The PDK used here is IHP SG13G2 with a modified .lib file: the timing, capacitance and power values were changed, while the .lef, .gds and wire RC files are unchanged. All results below are for the modified .lib, and differ from what the original PDK gives.

$ cat config.mk
export PLATFORM = ihp-sg13g2
export DESIGN_NAME = led_sequence_controller
export DESIGN_NICKNAME = d
export VERILOG_FILES = /design/src/rtl/microwave_pkg.sv /design/src/rtl/cook_down_counter.sv /design/src/rtl/led_sequence_controller.sv
export SDC_FILE = /design/constraint.sdc
export NUM_CORES = 1
export LEC_CHECK = 0
export BUFFER_PORTS_ARGS = -buffer_cell sg13g2_buf_2
export CAP_MARGIN = 15
export CORE_AREA = 18 18 88 91
export DETAILED_ROUTE_END_ITERATION = 12
export DIE_AREA = 0 0 106 109
export LIB_FILES = /design/modified/sg13g2_stdcell_typ_1p20V_25C.lib
export PLACE_DENSITY_LB_ADDON = 0.05
export SLEW_MARGIN = 5
export SYNTH_ARGS = -nofsm -noshare
export SYNTH_HDL_FRONTEND = slang
export SYNTH_HIERARCHICAL = 1
export SYNTH_SLANG_ARGS = --single-unit
$ cat constraint.sdc
create_clock -name clk -period 1.8 [get_ports clk]
set_input_delay 0.09 -clock clk [delete_from_list [all_inputs] [get_ports clk]]
set_output_delay 0.09 -clock clk [all_outputs]
set_load 0.02 [all_outputs]
$ cat src/rtl/microwave_pkg.sv
// Shared types and constants for the microwave LED sequence controller.
package microwave_pkg;

  // Datapath widths.
  localparam int unsigned IDX_W  = 4;
  localparam int unsigned TIME_W = 8;
  localparam int unsigned MODE_W = 2;

  // Number of ticks the DONE display is held before returning to IDLE.
  localparam int unsigned DONE_TICKS = 3;
  localparam int unsigned DONE_CNT_W = $clog2(DONE_TICKS);

  // Decoder settings shown while in DONE.
  localparam logic [MODE_W-1:0] DONE_MODE = MODE_W'(3);
  localparam logic [IDX_W-1:0]  DONE_IDX  = IDX_W'(15);

  typedef enum logic [1:0] {
    StIdle,
    StRun,
    StPause,
    StDone
  } state_e;

  // True on the DONE tick that completes the hold period.
  function automatic logic done_hold_last(input logic [DONE_CNT_W-1:0] cnt);
    return cnt == DONE_CNT_W'(DONE_TICKS - 1);
  endfunction

endpackage

$ cat src/rtl/cook_down_counter.sv
// Loadable down-counter holding the ticks left in the current cook cycle.
// Saturates at zero; load has priority over decrement.
module cook_down_counter
  import microwave_pkg::*;
(
  input  logic              clk,
  input  logic              rst_n,
  input  logic              load,
  input  logic [TIME_W-1:0] value,
  input  logic              dec,
  output logic [TIME_W-1:0] count,
  output logic              zero_next
);

  logic [TIME_W-1:0] count_q, count_d;

  // Next count: load, else saturating decrement.
  always_comb begin
    count_d = count_q;
    if (load) begin
      count_d = value;
    end else if (dec && (count_q != '0)) begin
      count_d = count_q - TIME_W'(1);
    end
  end

  // Count register.
  always_ff @(posedge clk or negedge rst_n) begin
    if (!rst_n) begin
      count_q <= '0;
    end else begin
      count_q <= count_d;
    end
  end

  assign count     = count_q;
  // This decrement lands on zero.
  assign zero_next = dec && (count_q == TIME_W'(1));

endmodule

$ cat src/rtl/led_sequence_controller.sv
// Cook-cycle sequencer driving a 4-to-16 LED decoder. Steps the LED index on
// each tick while running, supports pause/resume on door or stop button, and
// shows a fixed completion pattern for a few ticks before going idle.
module led_sequence_controller
  import microwave_pkg::*;
(
  input  logic              clk,
  input  logic              rst_n,
  input  logic              tick,
  input  logic              start_btn,
  input  logic              stop_btn,
  input  logic              door_open,
  input  logic [MODE_W-1:0] mode_sel,
  input  logic [TIME_W-1:0] cook_time,
  output logic [IDX_W-1:0]  I,
  output logic [MODE_W-1:0] mode,
  output logic              start,
  output logic              idle,
  output logic [TIME_W-1:0] remaining,
  output logic              done
);

  state_e                state_q, state_d;
  logic [IDX_W-1:0]      idx_q, idx_d;
  logic [MODE_W-1:0]     mode_q, mode_d;
  logic                  start_q, start_d;
  logic                  idle_q, idle_d;
  logic                  done_q, done_d;
  logic [DONE_CNT_W-1:0] hold_cnt_q, hold_cnt_d;

  logic              cnt_load;
  logic [TIME_W-1:0] cnt_value;
  logic              cnt_dec;
  logic              cnt_zero_next;
  logic [TIME_W-1:0] cnt_count;

  cook_down_counter u_cook_down_counter (
    .clk       (clk),
    .rst_n     (rst_n),
    .load      (cnt_load),
    .value     (cnt_value),
    .dec       (cnt_dec),
    .count     (cnt_count),
    .zero_next (cnt_zero_next)
  );

  // Next-state and next-output decode for the sequencer.
  always_comb begin
    state_d    = state_q;
    idx_d      = idx_q;
    mode_d     = mode_q;
    hold_cnt_d = hold_cnt_q;
    done_d     = 1'b0;
    cnt_load   = 1'b0;
    cnt_value  = '0;
    cnt_dec    = 1'b0;

    unique case (state_q)
      StIdle: begin
        if (start_btn && !door_open && (cook_time != '0)) begin
          state_d   = StRun;
          idx_d     = '0;
          mode_d    = mode_sel;
          cnt_load  = 1'b1;
          cnt_value = cook_time;
        end
      end

      StRun: begin
        // A pause request wins over a coincident tick; that tick is dropped.
        if (door_open || stop_btn) begin
          state_d = StPause;
        end else if (tick) begin
          cnt_dec = 1'b1;
          idx_d   = idx_q + IDX_W'(1);
          if (cnt_zero_next) begin
            state_d    = StDone;
            mode_d     = DONE_MODE;
            done_d     = 1'b1;
            hold_cnt_d = '0;
          end
        end
      end

      StPause: begin
        if (stop_btn) begin
          state_d   = StIdle;
          idx_d     = '0;
          mode_d    = '0;
          cnt_load  = 1'b1;
          cnt_value = '0;
        end else if (start_btn && !door_open) begin
          state_d = StRun;
        end
      end

      StDone: begin
        // The entry cycle still shows the final step index; the fixed
        // completion index takes over from the following cycle.
        idx_d = DONE_IDX;
        if (stop_btn || (tick && done_hold_last(hold_cnt_q))) begin
          state_d   = StIdle;
          idx_d     = '0;
          mode_d    = '0;
          cnt_load  = 1'b1;
          cnt_value = '0;
        end else if (tick) begin
          hold_cnt_d = hold_cnt_q + DONE_CNT_W'(1);
        end
      end

      default: begin
        state_d = StIdle;
      end
    endcase

    start_d = (state_d == StRun);
    idle_d  = (state_d == StIdle);
  end

  // State and registered decoder outputs.
  always_ff @(posedge clk or negedge rst_n) begin
    if (!rst_n) begin
      state_q    <= StIdle;
      idx_q      <= '0;
      mode_q     <= '0;
      start_q    <= 1'b0;
      idle_q     <= 1'b1;
      done_q     <= 1'b0;
      hold_cnt_q <= '0;
    end else begin
      state_q    <= state_d;
      idx_q      <= idx_d;
      mode_q     <= mode_d;
      start_q    <= start_d;
      idle_q     <= idle_d;
      done_q     <= done_d;
      hold_cnt_q <= hold_cnt_d;
    end
  end

  assign I         = idx_q;
  assign mode      = mode_q;
  assign start     = start_q;
  assign idle      = idle_q;
  assign remaining = cnt_count;
  assign done      = done_q;

endmodule

$ cat ihp-sg13g2_excerpts/config.mk
# Some lines of ihp-sg13g2/config.mk
# A value set with ?= is a default, which the design's own settings replace.
export DONT_USE_CELLS += \
sg13g2_lgcp_1 \
sg13g2_sighold \
sg13g2_slgcp_1 \
sg13g2_dfrbp_2
export IO_PLACER_V ?= Metal2
export IO_PLACER_H ?= Metal3
export MIN_ROUTING_LAYER    ?= Metal2
export MAX_ROUTING_LAYER    ?= Metal5
$ cat ihp-sg13g2_excerpts/tech.lef
# Some lines of ihp-sg13g2/lef/sg13g2_tech.lef
LAYER Metal1
  TYPE ROUTING ;
  DIRECTION HORIZONTAL ;
  PITCH 0.42 ;
  WIDTH 0.16 ;
END Metal1
LAYER Metal2
  TYPE ROUTING ;
  DIRECTION VERTICAL ;
  PITCH 0.48 ;
  WIDTH 0.20 ;
END Metal2
LAYER Metal3
  TYPE ROUTING ;
  DIRECTION HORIZONTAL ;
  PITCH 0.42 ;
  WIDTH 0.20 ;
END Metal3
LAYER Metal4
  TYPE ROUTING ;
  DIRECTION VERTICAL ;
  PITCH 0.48 ;
  WIDTH 0.20 ;
END Metal4
LAYER Metal5
  TYPE ROUTING ;
  DIRECTION HORIZONTAL ;
  PITCH 0.42 ;
  WIDTH 0.20 ;
END Metal5
# Some lines of ihp-sg13g2/lef/sg13g2_stdcell.lef
SITE CoreSite
  CLASS CORE ;
  SIZE 0.48 BY 3.78 ;
END CoreSite
$ cat ihp-sg13g2_excerpts/setRC.tcl
# Some lines of ihp-sg13g2/setRC.tcl
# Resistance in kohm and capacitance in pF, per um of wire. Final timing uses extracted values instead.
set_layer_rc -layer Metal2 -resistance 2.53519E-03 -capacitance 1.69121E-04
set_layer_rc -layer Metal3 -resistance 1.54329E-03 -capacitance 1.82832E-04
set_layer_rc -layer Metal4 -resistance 6.31424E-04 -capacitance 1.66454E-04
set_layer_rc -layer Metal5 -resistance 6.84051E-04 -capacitance 8.57431E-05
set_wire_rc -signal -resistance 2.07259E-03 -capacitance 1.73072E-04
set_wire_rc -clock -resistance 2.48603E-03 -capacitance 1.44812E-04
$ cat ihp-sg13g2_excerpts/modified/cells.lib
/* modified .lib (not the original values) */
/* Excerpt of the modified library that the flow read. It holds, for a selection of cell families,
   the type with the most total area after synthesis of the first run. It also covers part of the
   worst setup path after layout of the first run. Some of that path's arcs have their delay table,
   with only the index points near the path's slews and loads. Where several tables fit an arc's
   edges, the slowest sets its delay; tables that set no delay on this path are left out. The other
   tables are samples, cut to their first index points. Other cells, attributes and tables are
   omitted. */
/* /design/modified/sg13g2_stdcell_typ_1p20V_25C.lib (modified) */
library (sg13g2_stdcell_typ_1p20V_25C) {
  delay_model : table_lookup;
  capacitive_load_unit (1,pf);
  leakage_power_unit : "1pW";
  time_unit : "1ns";
  voltage_unit : "1V";
  nom_voltage : 1.2;
  power_lut_template (POWER_7x7ds1) {
    variable_1 : input_transition_time;
    variable_2 : total_output_net_capacitance;
  }
  lu_table_template (TIMING_DELAY_7x7ds1) {
    variable_1 : input_net_transition;
    variable_2 : total_output_net_capacitance;
  }
  power_lut_template (passive_POWER_7x1ds1) {
    variable_1 : input_transition_time;
  }
  cell (sg13g2_a21oi_1) {
    area : 9.072;
    cell_leakage_power : 127.069;
    pin (Y) {
      direction : "output";
      function : "!((A1*A2)+B1)";
      max_capacitance : 0.3;
      timing () {
        related_pin : "A2";
        timing_sense : negative_unate;
        timing_type : combinational;
        cell_fall (TIMING_DELAY_7x7ds1) {
          index_1 ("0.174, 0.3294, 0.6408");
          index_2 ("0.001, 0.0234");
          values ( \
            "0.119807, 0.272379", \
            "0.1543, 0.342247", \
            "0.201206, 0.451718" \
          );
        }
      }
    }
    pin (A1) {
      direction : "input";
      capacitance : 0.00271253;
    }
    pin (A2) {
      direction : "input";
      capacitance : 0.00274454;
    }
    pin (B1) {
      direction : "input";
      capacitance : 0.00259046;
    }
  }
  cell (sg13g2_and2_1) {
    area : 9.072;
    cell_leakage_power : 177.517;
    pin (X) {
      direction : "output";
      function : "(A*B)";
      max_capacitance : 0.3;
    }
    pin (A) {
      direction : "input";
      capacitance : 0.00345788;
    }
    pin (B) {
      direction : "input";
      capacitance : 0.00344912;
    }
  }
  cell (sg13g2_and4_1) {
    area : 14.5152;
    pin (X) {
      direction : "output";
      function : "(A*B*C*D)";
      max_capacitance : 0.3;
      timing () {
        related_pin : "B";
        timing_sense : positive_unate;
        timing_type : combinational;
        cell_rise (TIMING_DELAY_7x7ds1) {
          index_1 ("0.0186, 0.0966");
          index_2 ("0.001, 0.0234");
          values ( \
            "0.158203, 0.261388", \
            "0.194737, 0.298276" \
          );
        }
      }
    }
    pin (A) {
      direction : "input";
      capacitance : 0.00322289;
    }
    pin (B) {
      direction : "input";
      capacitance : 0.00339427;
    }
    pin (C) {
      direction : "input";
      capacitance : 0.00338802;
    }
    pin (D) {
      direction : "input";
      capacitance : 0.00339884;
    }
  }
  cell (sg13g2_buf_1) {
    area : 7.2576;
    cell_leakage_power : 190.848;
    pin (X) {
      direction : "output";
      function : "A";
      max_capacitance : 0.3;
      timing () {
        related_pin : "A";
        timing_sense : positive_unate;
        timing_type : combinational;
        cell_rise (TIMING_DELAY_7x7ds1) {
          index_1 ("0.0186, 0.0966");
          index_2 ("0.001, 0.0234, 0.039");
          values ( \
            "0.0785274, 0.182198, 0.251048", \
            "0.131099, 0.23578, 0.304742" \
          );
        }
      }
    }
    pin (A) {
      direction : "input";
      capacitance : 0.00312348;
    }
  }
  cell (sg13g2_dfrbpq_1) {
    area : 48.9888;
    cell_leakage_power : 505.411;
    pin (Q) {
      direction : "output";
      function : "IQ";
      max_capacitance : 0.3;
    }
    pin (CLK) {
      direction : "input";
      capacitance : 0.00265889;
      internal_power () {
        rise_power (passive_POWER_7x1ds1) {
          index_1 ("0.0186, 0.0966, 0.174");
          values ( \
            "0.0146922, 0.0141785, 0.0142136" \
          );
        }
      }
    }
    pin (D) {
      direction : "input";
      capacitance : 0.00136284;
    }
    pin (RESET_B) {
      direction : "input";
      capacitance : 0.00488319;
    }
    ff (IQ,IQN) {
      clear : "RESET_B'";
      clocked_on : "CLK";
      next_state : "D";
    }
  }
  cell (sg13g2_dfrbpq_2) {
    area : 50.8032;
    pin (Q) {
      direction : "output";
      function : "IQ";
      max_capacitance : 0.6;
      timing () {
        related_pin : "CLK";
        timing_sense : non_unate;
        timing_type : rising_edge;
        cell_rise (TIMING_DELAY_7x7ds1) {
          index_1 ("0.0186, 0.0966");
          index_2 ("0.001, 0.0468");
          values ( \
            "0.194276, 0.277524", \
            "0.237832, 0.321071" \
          );
        }
      }
    }
    pin (CLK) {
      direction : "input";
      capacitance : 0.0026679;
    }
    pin (D) {
      direction : "input";
      capacitance : 0.00136635;
    }
    pin (RESET_B) {
      direction : "input";
      capacitance : 0.00492549;
    }
    ff (IQ,IQN) {
      clear : "RESET_B'";
      clocked_on : "CLK";
      next_state : "D";
    }
  }
  cell (sg13g2_inv_1) {
    area : 5.4432;
    cell_leakage_power : 87.5744;
    pin (Y) {
      direction : "output";
      function : "!(A)";
      max_capacitance : 0.3;
    }
    pin (A) {
      direction : "input";
      capacitance : 0.00260938;
    }
  }
  cell (sg13g2_inv_2) {
    area : 7.2576;
    pin (Y) {
      direction : "output";
      function : "!(A)";
      max_capacitance : 0.6;
      timing () {
        related_pin : "A";
        timing_sense : negative_unate;
        timing_type : combinational;
        cell_fall (TIMING_DELAY_7x7ds1) {
          index_1 ("0.0186, 0.0966, 0.174");
          index_2 ("0.001, 0.0468");
          values ( \
            "0.0178219, 0.0738169", \
            "0.0352446, 0.120766", \
            "0.0442511, 0.155726" \
          );
        }
      }
    }
    pin (A) {
      direction : "input";
      capacitance : 0.00516414;
    }
  }
  cell (sg13g2_mux2_1) {
    area : 18.144;
    cell_leakage_power : 302.997;
    pin (X) {
      direction : "output";
      function : "(!S*A0)+(S*A1)";
      max_capacitance : 0.3;
      timing () {
        related_pin : "A0";
        timing_sense : positive_unate;
        timing_type : combinational;
        cell_rise (TIMING_DELAY_7x7ds1) {
          index_1 ("0.0186, 0.0966, 0.174");
          index_2 ("0.001, 0.0234, 0.039");
          values ( \
            "0.129863, 0.245946, 0.318912", \
            "0.188239, 0.304869, 0.377993", \
            "0.227963, 0.346061, 0.41942" \
          );
        }
      }
      internal_power () {
        related_pin : "S";
        rise_power (POWER_7x7ds1) {
          index_1 ("0.0186, 0.0966, 0.174");
          index_2 ("0.001, 0.0234, 0.039");
          values ( \
            "0.0172459, 0.017969, 0.0180213", \
            "0.0170723, 0.0177588, 0.0178697", \
            "0.017013, 0.017565, 0.017682" \
          );
        }
      }
    }
    pin (A0) {
      direction : "input";
      capacitance : 0.00269713;
    }
    pin (A1) {
      direction : "input";
      capacitance : 0.00279807;
    }
    pin (S) {
      direction : "input";
      capacitance : 0.0048988;
    }
  }
  cell (sg13g2_nand2_1) {
    area : 7.2576;
    cell_leakage_power : 150.304;
    pin (Y) {
      direction : "output";
      function : "!(A*B)";
      max_capacitance : 0.3;
    }
    pin (A) {
      direction : "input";
      capacitance : 0.00331882;
    }
    pin (B) {
      direction : "input";
      capacitance : 0.00342484;
    }
  }
  cell (sg13g2_nand3b_1) {
    area : 12.7008;
    pin (Y) {
      direction : "output";
      function : "!(!A_N*B*C)";
      max_capacitance : 0.3;
      timing () {
        related_pin : "A_N";
        timing_sense : positive_unate;
        timing_type : combinational;
        cell_fall (TIMING_DELAY_7x7ds1) {
          index_1 ("0.0186, 0.0966");
          index_2 ("0.001, 0.0234");
          values ( \
            "0.0837629, 0.235463", \
            "0.11848, 0.270201" \
          );
        }
      }
    }
    pin (A_N) {
      direction : "input";
      capacitance : 0.00255594;
    }
    pin (B) {
      direction : "input";
      capacitance : 0.00341905;
    }
    pin (C) {
      direction : "input";
      capacitance : 0.00343832;
    }
  }
  cell (sg13g2_nor2_1) {
    area : 7.2576;
    cell_leakage_power : 92.8743;
    pin (Y) {
      direction : "output";
      function : "!(A+B)";
      max_capacitance : 0.3;
    }
    pin (A) {
      direction : "input";
      capacitance : 0.00270621;
    }
    pin (B) {
      direction : "input";
      capacitance : 0.00259796;
    }
  }
  cell (sg13g2_nor4_2) {
    area : 21.7728;
    pin (Y) {
      direction : "output";
      function : "!(A+B+C+D)";
      max_capacitance : 0.6;
      timing () {
        related_pin : "C";
        timing_sense : negative_unate;
        timing_type : combinational;
        cell_rise (TIMING_DELAY_7x7ds1) {
          index_1 ("0.0186, 0.0966, 0.174");
          index_2 ("0.001, 0.0468");
          values ( \
            "0.138149, 0.553424", \
            "0.173899, 0.59287", \
            "0.197931, 0.629545" \
          );
        }
      }
    }
    pin (A) {
      direction : "input";
      capacitance : 0.0051254;
    }
    pin (B) {
      direction : "input";
      capacitance : 0.00508827;
    }
    pin (C) {
      direction : "input";
      capacitance : 0.00504813;
    }
    pin (D) {
      direction : "input";
      capacitance : 0.00492523;
    }
  }
  cell (sg13g2_o21ai_1) {
    area : 9.072;
    cell_leakage_power : 139.304;
    pin (Y) {
      direction : "output";
      function : "!((A1+A2)*B1)";
      max_capacitance : 0.3;
      timing () {
        related_pin : "B1";
        timing_sense : negative_unate;
        timing_type : combinational;
        when : "(!A1 * A2)";
        cell_fall (TIMING_DELAY_7x7ds1) {
          index_1 ("0.174, 0.3294, 0.6408");
          index_2 ("0.001, 0.0234, 0.039");
          values ( \
            "0.114736, 0.365531, 0.493698", \
            "0.14072, 0.461299, 0.611386", \
            "0.174234, 0.599428, 0.790251" \
          );
        }
      }
      internal_power () {
        related_pin : "B1";
        rise_power (POWER_7x7ds1) {
          index_1 ("0.0186, 0.0966, 0.174");
          index_2 ("0.001, 0.0234");
          values ( \
            "0.0031761, 0.00413925", \
            "0.00288847, 0.0036966", \
            "0.00316655, 0.00342531" \
          );
        }
      }
    }
    pin (A1) {
      direction : "input";
      capacitance : 0.00364127;
    }
    pin (A2) {
      direction : "input";
      capacitance : 0.00360785;
    }
    pin (B1) {
      direction : "input";
      capacitance : 0.0034664;
    }
  }
  cell (sg13g2_or3_1) {
    area : 12.7008;
    cell_leakage_power : 151.185;
    pin (X) {
      direction : "output";
      function : "(A+B+C)";
      max_capacitance : 0.3;
      timing () {
        related_pin : "A";
        timing_sense : positive_unate;
        timing_type : combinational;
        cell_rise (TIMING_DELAY_7x7ds1) {
          index_1 ("0.0186, 0.0966, 0.174");
          index_2 ("0.001, 0.0234, 0.039");
          values ( \
            "0.0748854, 0.153349, 0.204052", \
            "0.122313, 0.201233, 0.251891", \
            "0.154557, 0.234745, 0.285358" \
          );
        }
      }
    }
    pin (A) {
      direction : "input";
      capacitance : 0.00298336;
    }
    pin (B) {
      direction : "input";
      capacitance : 0.00290677;
    }
    pin (C) {
      direction : "input";
      capacitance : 0.00276354;
    }
  }
}
Results with the modified .lib:
Word-level counts from Yosys, hierarchy flattened
Cells that the tools add are included.
{"block": "word_totals", "register_bits": 21, "inputBits": 16, "word_cells": 84}
{"block": "classes", "n_addsub": 3, "eq_ne": 14, "n_mux": 42, "reduce_logical": 17}
{"operator": "$mux W2", "n": 18}
{"operator": "$mux W8", "n": 4}
{"operator": "$mux W4", "n": 5}
{"operator": "$ne A2 B2 Y1 const B", "n": 8}
{"operator": "$pmux W2 S4", "n": 2}
{"operator": "$pmux W4 S4", "n": 1}
{"operator": "$reduce_bool A8 Y1", "n": 2}
{"operator": "$reduce_and A6 Y1", "n": 2}
{"operator": "$mux W1", "n": 10}
{"operator": "$eq A8 B1 Y1 const B", "n": 1}
{"operator": "$sub A8 B1 Y8 const B", "n": 1}
{"operator": "$eq A2 B2 Y1 const B", "n": 3}
{"operator": "$logic_and A1 B1 Y1", "n": 5}
{"operator": "$add A4 B1 Y4 const B", "n": 1}
{"operator": "$eq A2 B1 Y1 const B", "n": 2}
{"operator": "$logic_not A2 Y1", "n": 2}
{"operator": "$pmux W2 S2", "n": 1}
{"operator": "$reduce_and A4 Y1", "n": 1}
{"operator": "$reduce_bool A2 Y1", "n": 2}
{"operator": "$pmux W1 S3", "n": 1}
{"operator": "$add A2 B1 Y2 const B", "n": 1}
{"operator": "$logic_or A1 B1 Y1", "n": 2}
{"operator": "$logic_not A1 Y1", "n": 1}

Longest topological paths before layout
Gate-level depths: netlist of the first run.
{"block": "depth", "ltp_word": 9, "mapped_depth": 8}

Modules after synthesis
Netlist of the first run, hierarchy kept.
{"module": "led_sequence_controller", "n_inst": 1, "cells_per_inst": 97, "area_per_inst_um2": 1435.1, "seq_area_each_um2": 636.9}
{"module": "cook_down_counter", "n_inst": 1, "cells_per_inst": 57, "area_per_inst_um2": 854.5, "seq_area_each_um2": 391.9}

Least setup slack after synthesis of the first run
Ideal clock, no wire load.
{"block": "synth_timing", "kind": "flip-flop to flip-flop", "from": "register u_cook_down_counter.count_q[5] (netlist: u_cook_down_counter/count[5])", "to": "register hold_cnt_q[0]", "setup_time_ps": 163, "arrival_ps": 1796, "path_slack_ps": -159, "path_stages_with_launch": 8, "n_path_buf": 0, "synth_period_minus_slack_ps": 1959, "path_cell_list": "dfrbpq_1 nor3_1 nand2_1 nor4_1 a21oi_1 nand3b_1 o21ai_1 o21ai_1"}
{"block": "synth_via", "elab_chain_len": 4}
{"item": "start: declaration", "line_no": "cook_down_counter.sv:15", "rtl": "logic [TIME_W-1:0] count_q, count_d;"}
{"item": "start signal: assignment", "line_no": "cook_down_counter.sv:32", "rtl": "count_q <= count_d;"}
{"item": "$eq A8 B1 Y1", "line_no": "cook_down_counter.sv:38", "rtl": "assign zero_next = dec && (count_q == TIME_W'(1));"}
{"item": "$logic_and A1 B1 Y1", "line_no": "cook_down_counter.sv:38"}
{"item": "named net cnt_zero_next", "line_no": "led_sequence_controller.sv:34", "rtl": "logic cnt_zero_next;"}
{"item": "$ne A2 B2 Y1 (no line)"}
{"item": "$reduce_and A6 Y1 (no line)"}
{"item": "end signal: assignment", "line_no": "led_sequence_controller.sv:138", "rtl": "hold_cnt_q <= hold_cnt_d;"}
{"item": "end: declaration", "line_no": "led_sequence_controller.sv:29", "rtl": "logic [DONE_CNT_W-1:0] hold_cnt_q, hold_cnt_d;"}
The timed path passes the listed nets, and every way through them passes these cells.
A chain may end at the register's enable or synchronous reset.

Worst setup path after layout of the first run
{"block": "layout_timing", "from": "register state_q[0]", "to": "register hold_cnt_q[1]"}
{"block": "layout_via", "elab_chain_len": 5, "elab_cells_between_ends": 12, "cone_classes": "7 x eq/ne; 2 x mux; 3 x reduce/logical"}
{"item": "start: declaration", "line_no": "led_sequence_controller.sv:23", "rtl": "state_e state_q, state_d;"}
{"item": "start signal: assignment", "line_no": "led_sequence_controller.sv:124", "rtl": "state_q <= StIdle;"}
{"item": "start signal: assignment", "line_no": "led_sequence_controller.sv:132", "rtl": "state_q <= state_d;"}
{"item": "$eq A2 B1 Y1", "line_no": "led_sequence_controller.sv:58", "rtl": "unique case (state_q)"}
{"item": "$mux W1", "line_no": "led_sequence_controller.sv:58"}
{"item": "named net cnt_dec", "line_no": "led_sequence_controller.sv:33", "rtl": "logic cnt_dec;"}
{"item": "$logic_and A1 B1 Y1", "line_no": "cook_down_counter.sv:38"}
{"item": "named net cnt_zero_next", "line_no": "led_sequence_controller.sv:34"}
{"item": "$ne A2 B2 Y1 (no line)"}
{"item": "$reduce_and A6 Y1 (no line)"}
The timed path passes the listed nets, and every way through them passes these cells.

Cells and area after synthesis of the first run, for the excerpt's cell types
{"cell_type": "dfrbpq_1", "n": 21, "total_area_um2": 1028.8}
{"cell_type": "o21ai_1", "n": 15, "total_area_um2": 136.1}
{"cell_type": "mux2_1", "n": 6, "total_area_um2": 108.9}
{"cell_type": "nor2_1", "n": 15, "total_area_um2": 108.9}
{"cell_type": "and2_1", "n": 11, "total_area_um2": 99.8}
{"cell_type": "a21oi_1", "n": 10, "total_area_um2": 90.7}
{"cell_type": "inv_1", "n": 16, "total_area_um2": 87.1}
{"cell_type": "nand2_1", "n": 12, "total_area_um2": 87.1}
{"cell_type": "nor4_2", "n": 3, "total_area_um2": 65.3}
{"cell_type": "and4_1", "n": 2, "total_area_um2": 29.0}
{"cell_type": "or3_1", "n": 2, "total_area_um2": 25.4}
{"cell_type": "buf_1", "n": 2, "total_area_um2": 14.5}
{"cell_type": "nand3b_1", "n": 1, "total_area_um2": 12.7}
{"cell_type": "types not in the excerpt (13)", "n": 38, "total_area_um2": 395.3}
{"cell_type": "all cells", "n": 154, "total_area_um2": 2289.5}

Cell delays on the worst setup path of the routed design of the first run
Extracted parasitics: loads include the wires, and delays are computed at the effective capacitance, not at the whole load.
{"block": "layout_path_start", "kind": "flip-flop to flip-flop", "launch_clk_at_ns": 0.3411}
{"cell_type": "dfrbpq_2", "pins": "CLK->Q", "edge_in_out": "rise->rise", "wire_delay_in_ns": 0.0000, "input_transition_ns": 0.0720, "load_pF": 0.0277, "arc_delay_ns": 0.2725}
{"cell_type": "and4_1", "pins": "B->X", "edge_in_out": "rise->rise", "wire_delay_in_ns": 0.0003, "input_transition_ns": 0.0783, "load_pF": 0.0181, "arc_delay_ns": 0.2648}
{"cell_type": "inv_2", "pins": "A->Y", "edge_in_out": "rise->fall", "wire_delay_in_ns": 0.0003, "input_transition_ns": 0.1192, "load_pF": 0.0098, "arc_delay_ns": 0.0558}
{"cell_type": "nor4_2", "pins": "C->Y", "edge_in_out": "fall->rise", "wire_delay_in_ns": 0.0000, "input_transition_ns": 0.0376, "load_pF": 0.0085, "arc_delay_ns": 0.2150}
{"cell_type": "a21oi_1", "pins": "A2->Y", "edge_in_out": "rise->fall", "wire_delay_in_ns": 0.0001, "input_transition_ns": 0.2044, "load_pF": 0.0038, "arc_delay_ns": 0.1468}
{"cell_type": "nand3b_1", "pins": "A_N->Y", "edge_in_out": "fall->fall", "wire_delay_in_ns": 0.0000, "input_transition_ns": 0.0837, "load_pF": 0.0146, "arc_delay_ns": 0.2051}
{"cell_type": "o21ai_1", "pins": "A2->Y", "edge_in_out": "fall->rise", "wire_delay_in_ns": 0.0002, "input_transition_ns": 0.1618, "load_pF": 0.0042, "arc_delay_ns": 0.2402}
{"cell_type": "o21ai_1", "pins": "B1->Y", "edge_in_out": "rise->fall", "wire_delay_in_ns": 0.0000, "input_transition_ns": 0.1828, "load_pF": 0.0044, "arc_delay_ns": 0.1552}
{"block": "layout_path_end", "arrival_ns": 1.8976, "t_required_ns": 1.9827, "path_slack_ns": 0.0850}

Results with the modified .lib:
==> impl_metrics.csv, run 1 <==
group,metric,value,unit
critical_path,crit_path_start_kind,"register",
synth,synth.most_common_cell,"dfrbpq_1",
sta,max_freq,0.583,GHz
critical_path,crit_buf_inv,1,
critical_path,crit_chain,"and4_1 > inv_2 > nor4_2 > a21oi_1 > nand3b_1 > o21ai_1 > o21ai_1",
critical_path,worstPathMaxFanout,6,
drt,via_count,1236,
cts,path_clk_slew,0.07,ns
global_route,grt_pass1_vias,1269,
synth,synth.ff_latch_count,21,
drt,via_per_inst,5.64,
critical_path,required,1.98,ns
cts,insertion_delay,0.34,ns
critical_path,cpMaxStageDelayCell,"dfrbpq_2",
cts,cts_tree,"done",
synth,seq_area_frac_synth,44.9,%
layout,antenna_cells,0,
placement,place_congestion,0.464,
synth,ys.flop_type,"dfrbpq_1",
cts,cts.htree.levels,2,
layout,final_cells,219,
synth,yosys.area.top_type,"dfrbpq_1",
placement,dp_cells,204,
synth,syn_nets,170,
placement,io_buffers,32,
drt,drtIter0Drc,48,
floorplanning,die_x,106,um
floorplanning,die_h,109,um
layout,fillers,286,
sta,period_minus_slack,1.71,ns
power_and_ir_drop,vdd_ir_drop_max,0.00755,V
layout,area_growth,26.4,%
critical_path,path_delay_family,"simple AND/OR/NAND/NOR gates",
synth,synth_area,2290,um2
drt,ant_nets,0,
synth,yosysWarnings,4,
sta,setup_viol,0,
power_and_ir_drop,power_density,816,nW/um2
layout,fin_util,57.9,%
layout,multi_input_area,1170,um2
sta,relSlewSlack,82.9,%
synth,synth_mux_area_share,4.75,%
power_and_ir_drop,power.leakage,154,nW
synth,synth_comb_area_leader,"simple AND/OR/NAND/NOR gates",
critical_path,cpMostUsedCell,"o21ai_1",
sta,fin_setup_tns,0,ns
cts,numClockSinks,21,
sta,skew,0.00932,ns
floorplanning,ios,33,
drt,finalWirelength,4510,um
global_route,antenna_found_initial,0,
synth,synthSimpleGateAreaFrac,31.9,%
layout,seq_area,1040,um2
synth,ys_types,26,
sta,worst_pin_slew,0.429,ns
layout,nNetsFinal,234,
critical_path,regToRegSetupSlack,0.09,ns
critical_path,max_stage_delay,0.27,ns
sta,drv_fanout,0,
drt,drc,0,
floorplanning,core_area,5000,um2
global_route,grt_overflow,0,
floorplanning,initial_core_util,45.8,%
critical_path,cp-end-kind,"register",
drt,drtPass1Iterations,4,
global_route,grtUsageTotal,5.70,%
placement,dpl-instance-area,2740,um2
global_route,grt_pass1_wl,7430,um
layout,drive_gt1_share,26.9,%
cts,clk_path_buf_depth,2,
run_status,status,"complete, no violations",
critical_path,crit_arrival,1.90,ns
floorplanning,die_area,11600,um2
placement,dpl.hpwl,3570,um
synth,yosys-top-cells-count,"dfrbpq_1, inv_1, nor2_1, o21ai_1, nand2_1",
sta,rsz0062_at_grt,"true",
synth,synth-xor-area-share,0,%
layout,final_cell_area,2890,um2
sta,slew_violations,0,
floorplanning,n_tap_cell,0,
synth,synth_top_area_share,44.9,%
sta,hold_viol_final,0,
synth,syn_inst,154,
drt,wire_per_inst,20.6,um
synth,synth_compound_area_share,13.3,%
cts,cts_root_buf,"buf_4",
hold_path,hold_class,"input pin to register",
synth,syn_area_per_cell,14.9,um2
cts,cts_made_buffers,5,
sta,hold_ws,0.0891,ns
floorplanning,rows,19,
synth,synthTopCellsByArea,"dfrbpq_1, o21ai_1, nor2_1",
flow_run,cap_violations,0,
sta,min_period_over_period,95.3,%
global_route,grt_max_degree,9,
critical_path,worstSetupPathType,"register to register",
[registers in the layout, indices dropped and copies added, names as in the netlist]
name / cells
I: 4
mode: 2
idle: 1
done: 1
state_q: 2
u_cook_down_counter/count: 8
start: 1
hold_cnt_q: 2
[where the power goes]
part           total [W]  internal (W)  switching, W
combinational   0.000855      0.000452      0.000403
sequential       0.00126       0.00115      0.000105
clock           0.000247      0.000139      0.000109
total            0.00236       0.00175      0.000617
[path summary, 6_finish.rpt]
check	cells past startpoint	endpoint	from
worst min-delay path	4	u_cook_down_counter/count[3]$_DFFE_PN0P_	cook_time[3]
worst max-delay path	7	hold_cnt_q[1]$_DFFE_PN0P_	state_q[0]$_DFF_PN0_
worst max register to register	7	hold_cnt_q[1]$_DFFE_PN0P_	state_q[0]$_DFF_PN0_
min in group asynchronous	1	I[3]$_DFFE_PN0P_	rst_n
max in group asynchronous	2	state_q[1]$_DFF_PN0_	rst_n
worst min register to register	2	I[0]$_DFFE_PN0P_	I[0]$_DFFE_PN0P_
[placed cells by master (no fill, tap or decap)]
cell type and n:
nor4_1 2, or4_1 1, o21ai_1 15, buf_4 6, or2_1 1, nand2b_1 7, nor2_1 14, dfrbpq_2 5
nand2_2 1, a21o_1 1, nor3_2 3, or3_1 2, nand3_1 5, nor2b_1 3, nor3_1 5, a21oi_1 10
nand3b_1 1, buf_2 35, nor4_2 4, and2_1 11, nand2_1 11, mux2_1 6, inv_1 17, inv_2 2
nor2_2 2, buf_1 24, and4_1 2, dfrbpq_1 16, a22oi_1 6, nor2b_2 1
[stage by stage]
step | total power, W | worst slack (ns)
after detailed placement | 0.00209 | 0.0405
after CTS | 0.00233 | 0.0258
final | 0.00236 | 0.0850
after global placement | 0.00207 | 0.0828
after global routing | 0.00249 | -0.0677
after floorplan | 0.00179 | 0.00908
[layout make-up]
type	count	share of cell area [%]
multi-input combinational	114	40.4
sequential	21	35.9
timing repair buffer	60	17.5
inverter	16	3.13
clock buffer	5	2.51
clock inverter	3	0.564
[what timing repair did]
| item | 4_1_cts | 5_1_grt |
|---|---|---|
| hold buffers | 0 | 0 |
| hold endpoints to repair | 0 | 0 |
| setup buffers | 0 | 7 |
| gates resized for setup | 0 | 9 |
| setup endpoints to repair | 0 | 11 |
[metal layers]
metal   wire (um)  global-route usage (%)
Metal2       2570                    14.1
Metal3       1890                    9.13
Metal4         43                       0
Metal5          0                       0
[tightest hold or removal path, delay by kind of cell]
family | cells | cell delay, ns
AND/OR/NAND/NOR | 1 | 0.09
AO/OA/AOI/OAI | 1 | 0.08
buffers and inverters | 2 | 0.13
[logic make-up (layout without fill, tap and decap cells)]
logic type | after synthesis | after routing
AND/OR/NAND/NOR | 76 | 76
AO/OA/AOI/OAI | 32 | 32
flip-flops | 21 | 21
buffers and inverters | 19 | 84
multiplexers | 6 | 6
No activity file was read; power rests on OpenSTA's default activity.
==> run 2: changes to the inputs <==
REMOVE_ABC_BUFFERS = 1   (was default)
Results with the modified .lib:
==> run 2 against run 1 <==
Compared with the run above:
- non-clock buffer count rose by 8
- sequential power is essentially flat
- register-to-register slack worse by 0.03 ns
- die area unchanged
- fmax is 1.9% lower
- clock power up 3%
- flip-flop and latch count is the same
- setup slack got worse by 0.034 ns
- total power grew 1.7%
- critical path type unchanged
- largest cell class unchanged
- highest routed layer unchanged
==> impl_metrics.csv, run 2 (synthesis gave the netlist of run 1 again) <==
group,metric,value,unit
sta,skew,0.0140,ns
critical_path,crit_arrival,1.95,ns
layout,largest_register_ffs,8,
cts,insertion_delay,0.35,ns
run_status,status,"complete, no violations",
critical_path,required,2.00,ns
power_and_ir_drop,pwr-share-clk,10.6,%
drt,wl_metal3,2010,um
sta,hold_viol_final,0,
critical_path,worstPathMaxFanout,6,
placement,place_congestion,0.486,
layout,layout_common_cells,"buf_2, buf_1, dfrbpq_1",
sta,max_freq,0.572,GHz
layout,multi_input_area,1170,um2
cts,cts_root_buf,"buf_4",
critical_path,crit_path_start_kind,"register",
cts,clk_path_buf_depth,2,
global_route,grt_pass1_vias,1279,
power_and_ir_drop,swShare,26.4,%
critical_path,endpoint,"mode[1]$_DFFE_PN0P_",
floorplanning,die_h,109,um
floorplanning,initial_core_util,45.8,%
global_route,grt_pass1_wl,7380,um
power_and_ir_drop,p_sw,0.000634,W
flow_run,cap_violations,0,
hold_path,hold_class,"input pin to async pin",
layout,final_cells,227,
sta,drv_fanout,0,
critical_path,worstSetupPathType,"register to register",
global_route,grtUsageTotal,5.78,%
floorplanning,core_area,5000,um2
drt,ant_nets,0,
layout,nNetsFinal,242,
drt,dr_wl_metal4,68,um
critical_path,cpMaxStageDelayCell,"nor4_2",
critical_path,max_stage_delay,0.34,ns
cts,postCtsHoldBufs,0,
layout,antenna_cells,0,
drt,via_count,1265,
global_route,grt_max_degree,9,
drt,wire_per_inst,20.8,um
critical_path,crit_chain,"buf_1 > nor4_2 > a22oi_1 > buf_4 > or3_1 > mux2_1",
cts,cts_tree,"done",
global_route,grt_overflow,0,
sta,worst_pin_slew,0.428,ns
floorplanning,ios,33,
drt,drc,0,
cts,path_clk_slew,0.07,ns
floorplanning,n_tap_cell,0,
critical_path,r2r-end,"mode[1]$_DFFE_PN0P_",
cts,cts_made_buffers,5,
power_and_ir_drop,vdd_ir_drop_max,0.00425,V
floorplanning,die_area,11600,um2
placement,io_buffers,32,
critical_path,rr_worst_depth,6,
sta,slew_violations,0,
layout,area_growth,29.0,%
layout,seq_area,1030,um2
layout,drive_gt1_share,25.1,%
global_route,antenna_found_initial,0,
sta,period_minus_slack,1.75,ns
critical_path,startpoint,"state_q[1]$_DFF_PN0_",
floorplanning,rows,19,
critical_path,r2r_start,"state_q[1]$_DFF_PN0_",
power_and_ir_drop,power_density,813,nW/um2
power_and_ir_drop,power.internal,0.00177,W
floorplanning,die_x,106,um
cts,cts.htree.levels,2,
sta,fin_setup_tns,0,ns
layout,final_common_cell,"buf_2",
drt,drtIter0Drc,83,
sta,setup_viol,0,
placement,dpl.hpwl,3630,um
critical_path,cp-end-kind,"register",
sta,rsz0062_at_grt,"true",
placement,dp_cells,213,
power_and_ir_drop,p_comb_share,37.7,%
drt,via_per_inst,5.57,
drt,drt-metal2-wl,2640,um
layout,fillers,288,
sta,min_period_over_period,97.2,%
drt,drtPass1Iterations,4,
critical_path,regToRegSetupSlack,0.05,ns
sta,relSlewSlack,82.9,%
drt,finalWirelength,4710,um
power_and_ir_drop,seqPwrFrac,51.7,%
power_and_ir_drop,power.leakage,151,nW
cts,numClockSinks,21,
==> run 2: worst max-delay path: cells and delay by family, from the launching register on <==
family	cells	cell delay (ns)
buffers and inverters	2	0.35
muxes	1	0.24
AOI/OAI and AO/OA	1	0.21
DFF	1	0.26
and+or+nand+nor	2	0.56
==> run 2: metrics by stage <==
stage | setup WS [ns] | utilization [%] | power (W) | area (um2) | hold slack, ns
2_1_floorplan | -0.159 | - | 0.00175 | 2260 | 0.203
3_3_place_gp | -0.0903 | 55.4 | 0.00208 | 2770 | 0.397
3_5_place_dp | -0.132 | 55.4 | 0.00209 | 2770 | 0.402
4_1_cts | 0.0110 | 57.6 | 0.00235 | 2880 | 0.0858
5_1_grt | -0.123 | 59.1 | 0.00253 | 2950 | 0.0772
6_report | 0.0510 | 59.1 | 0.00240 | 2950 | 0.0961
==> run 2: worst min-delay path by stage <==
stage	from	endpoint	slack, ns
finish	rst_n	state_q[0]$_DFF_PN0_	0.1
global route	rst_n	state_q[0]$_DFF_PN0_	0.08
CTS	rst_n	state_q[0]$_DFF_PN0_	0.09
detailed placement	I[0]$_DFFE_PN0P_	I[0]$_DFFE_PN0P_	0.40
global placement	I[0]$_DFFE_PN0P_	I[0]$_DFFE_PN0P_	0.40
floorplan	rst_n	I[0]$_DFFE_PN0P_	0.20
==> run 2: per-layer routing <==
metal | GRT usage [%] | vias up | part of all wire [%]
Metal4 | 0 | 0 | 1.4
Metal2 | 14.5 | 561 | 56
Metal5 | 0 | - | 0
Metal1 | - | 688 | -
Metal3 | 9.13 | 16 | 43
==> run 2: power groups by stage <==
stage / clock (W) / sequential (W) / combinational, W
2_1_floorplan: 0 / 0.00132 / 0.000427
3_3_place_gp: 0 / 0.00125 / 0.000832
3_5_place_dp: 0 / 0.00125 / 0.000842
4_1_cts: 0.000264 / 0.00124 / 0.000850
5_1_grt: 0.000285 / 0.00126 / 0.000985
6_report: 0.000255 / 0.00124 / 0.000905
==> run 2: cell type report <==
cell class              count  share of cell area (%)
multi-input cells         114                    39.6
flip-flops and latches     21                    35.0
repair buffers             68                    19.2
inverters                  16                    3.32
clock buffers               5                    2.46
clock inverters             3                   0.553
==> run 2: what timing repair did <==
action | CTS | global route
setup buffers | 1 | 6
endpoints found under the setup margin | 4 | 12
gates cloned | 0 | 0
resized for setup | 1 | 12
pin swaps | 0 | 10
==> run 3: changes to the inputs <==
CORE_AREA = 18 18 89 92   (was 18 18 88 91)
DIE_AREA = 0 0 107 110   (was 0 0 106 109)
SYNTH_HIERARCHICAL = default   (was 1)
Results with the modified .lib:
==> run 3 against run 2 <==
Compared with the run above:
- die area is 1.9% higher
- global-route usage about the same
- register-to-register slack improved by 0.04 ns
- cell count down 7.9%
- routed wire length shrank 0.19%
- critical path depth unchanged
- combinational power fell by 9.6%
- non-clock buffer count shrank 22
- critical path type unchanged
- critical endpoint is now u_cook_down_counter.count[1]$_DFFE_PN0P_
- highest routed layer unchanged
==> impl_metrics.csv, run 3 <==
group,metric,value,unit
run_status,status,"complete, no violations",
synth,ys_types,27,
synth,seq_area_frac_synth,43.9,%
global_route,antenna_found_initial,0,
power_and_ir_drop,swShare,26.8,%
drt,drtIter0Drc,53,
placement,dpl_worst_slack,0.0972,ns
drt,wire_per_inst,22.5,um
sta,min_period_over_period,94.8,%
critical_path,crit_arrival,1.87,ns
global_route,grt_max_degree,9,
drt,via_per_inst,6.07,
layout,seq_area,1030,um2
drt,wl_metal3,2070,um
power_and_ir_drop,power.internal,0.00173,W
sta,hold_viol_final,0,
cts,path_clk_slew,0.07,ns
cts,cts_root_buf,"buf_4",
critical_path,worstSetupPathType,"register to register",
sta,skew,0.00709,ns
synth,synth_top_area_share,43.9,%
sta,drv_fanout,0,
synth,ys.flop_type,"dfrbpq_1",
synth,synth-xor-area-share,0,%
drt,dr_wl_metal4,106,um
floorplanning,core_area,5070,um2
power_and_ir_drop,seqPwrFrac,54.8,%
floorplanning,die_area,11800,um2
cts,cts.htree.levels,2,
global_route,grt_pass1_wl,7570,um
cts,insertion_delay,0.34,ns
synth,synth_mux_area_share,0,%
flow_run,cap_violations,0,
global_route,grt_overflow,0,
critical_path,worstPathMaxFanout,8,
global_route,grt_pass1_vias,1261,
drt,ant_nets,0,
placement,dpl.hpwl,3760,um
synth,synth.ff_latch_count,21,
drt,drtPass1Iterations,4,
layout,area_growth,19.3,%
placement,dpl-instance-area,2660,um2
critical_path,required,1.97,ns
critical_path,crit_path_start_kind,"register",
placement,io_buffers,32,
floorplanning,die_x,107,um
layout,drive_gt1_share,24.4,%
critical_path,max_stage_delay,0.32,ns
cts,clk_path_buf_depth,2,
critical_path,crit_chain,"nand3b_1 > o21ai_1 > a22oi_1 > buf_2 > and2_1 > a221oi_1",
sta,relSlewSlack,81.6,%
synth,synth.most_common_cell,"dfrbpq_1",
sta,hold_ws,0.0212,ns
sta,slew_violations,0,
drt,drt-metal2-wl,2530,um
floorplanning,initial_core_util,46.3,%
synth,yosysWarnings,1,
sta,setup_viol,0,
critical_path,cp-end-kind,"register",
floorplanning,rows,19,
drt,finalWirelength,4700,um
synth,synth_comb_area_leader,"simple AND/OR/NAND/NOR gates",
drt,topRoutingLayerUsed,"Metal4",
sta,worst_pin_slew,0.462,ns
power_and_ir_drop,power_density,844,nW/um2
synth,synthTopCellsByArea,"dfrbpq_1, o21ai_1, nand2_1",
layout,final_common_cell,"buf_2",
synth,yosys.area.top_type,"dfrbpq_1",
synth,syn_inst,159,
synth,synth_compound_area_share,20.3,%
sta,max_freq,0.586,GHz
synth,synth_area,2350,um2
layout,multi_input_area,1180,um2
sta,setup_slack,0.0940,ns
floorplanning,n_tap_cell,0,
synth,yosys-top-cells-count,"dfrbpq_1, inv_1, o21ai_1",
global_route,grtUsageTotal,5.79,%
critical_path,cpMaxStageDelayCell,"o21ai_1",
layout,largest_register_ffs,8,
drt,drc,0,
layout,layout_common_cells,"buf_2, dfrbpq_1, inv_1",
floorplanning,die_h,110,um
synth,syn_area_per_cell,14.8,um2
floorplanning,ios,33,
sta,period_minus_slack,1.71,ns
power_and_ir_drop,power.leakage,161,nW
layout,fillers,295,
layout,final_cell_area,2800,um2
drt,via_count,1269,
layout,antenna_cells,0,
synth,synthSimpleGateAreaFrac,29.9,%
power_and_ir_drop,vdd_ir_drop_max,0.00416,V
power_and_ir_drop,p_sw,0.000632,W
layout,nNetsFinal,224,
cts,cts_made_buffers,5,
hold_path,hold_class,"input pin to register",
cts,numClockSinks,21,
placement,place_congestion,0.506,
power_and_ir_drop,pwr-share-clk,10.6,%
power_and_ir_drop,p_comb_share,34.6,%
cts,cts_tree,"done",
layout,fin_util,55.2,%
==> run 3: cell types whose count changed after synthesis, sizes merged, moves of 3 or more <==
| cell | delta |
|---|---|
| a21o | +6 |
| a221oi | +4 |
| and2 | -4 |
| mux2 | -6 |
| nand2 | +3 |
| nor2 | -3 |
==> run 3: per-stage QoR <==
| step | total power (W) | std cells | setup TNS, ns |
|---|---|---|---|
| final | 0.00236 | 209 | 0 |
| after detailed placement | 0.00212 | 198 | 0 |
| after global placement | 0.00210 | 198 | 0 |
| after global routing | 0.00249 | 209 | -0.0317 |
| after floorplan | 0.00182 | 155 | -0.0333 |
| after CTS | 0.00236 | 207 | 0 |
==> run 3: worst paths after layout <==
check	slack [ns]	cells past startpoint	end	startpoint
setup / recovery	0.09	6	u_cook_down_counter.count[1]$_DFFE_PN0P_	hold_cnt_q[0]$_DFFE_PN0P_
hold / removal	0.02	3	u_cook_down_counter.count[2]$_DFFE_PN0P_	cook_time[2]
setup reg to reg	0.09	6	u_cook_down_counter.count[1]$_DFFE_PN0P_	hold_cnt_q[0]$_DFFE_PN0P_
hold reg to reg	0.37	2	mode[1]$_DFFE_PN0P_	mode[1]$_DFFE_PN0P_
max in group asynchronous	1.20	2	u_cook_down_counter.count[5]$_DFFE_PN0P_	rst_n
min in group asynchronous	0.09	1	state_q[0]$_DFF_PN0_	rst_n
==> run 3: final cells by class <==
type / count / area share [%]
multi-input combinational: 118 / 42.1
sequential: 21 / 36.8
timing repair buffer: 46 / 14.8
inverter: 16 / 3.11
clock buffer: 5 / 2.59
clock inverter: 3 / 0.583
==> run 3: critical path, delay by kind of cell (launching register included) <==
kind | cells | cell delay [ns]
DFF | 1 | 0.25
and+or+nand+nor | 2 | 0.32
AOI/OAI and AO/OA | 3 | 0.73
buffers and inverters | 1 | 0.24
==> run 3: what timing repair did <==
item / CTS / global route
hold buffers: 1 / 1
resized for setup: 0 / 4
setup endpoints to repair: 0 / 4
setup buffers: 0 / 1
hold endpoints to repair: 1 / 1
==> run 3: cells by family (layout without fill, tap and decap cells) <==
family,Yosys count,count (layout)
buf+inv,20,70
flops,21,21
simple gates,73,73
compound gates,45,45
==> run 3: per-layer routing <==
metal / vias to the layer above / GRT usage [%]
Metal5: - / 0
Metal4: 0 / 0
Metal3: 25 / 9.06
Metal2: 575 / 14.6
Metal1: 669 / -
==> run 3: power by group through the flow <==
stage | sequential [W] | combinational (W) | clock, W
6_report | 0.00129 | 0.000818 | 0.000250
4_1_cts | 0.00129 | 0.000814 | 0.000258
5_1_grt | 0.00131 | 0.000894 | 0.000282
2_1_floorplan | 0.00135 | 0.000472 | 0
3_3_place_gp | 0.00130 | 0.000802 | 0
3_5_place_dp | 0.00131 | 0.000812 | 0
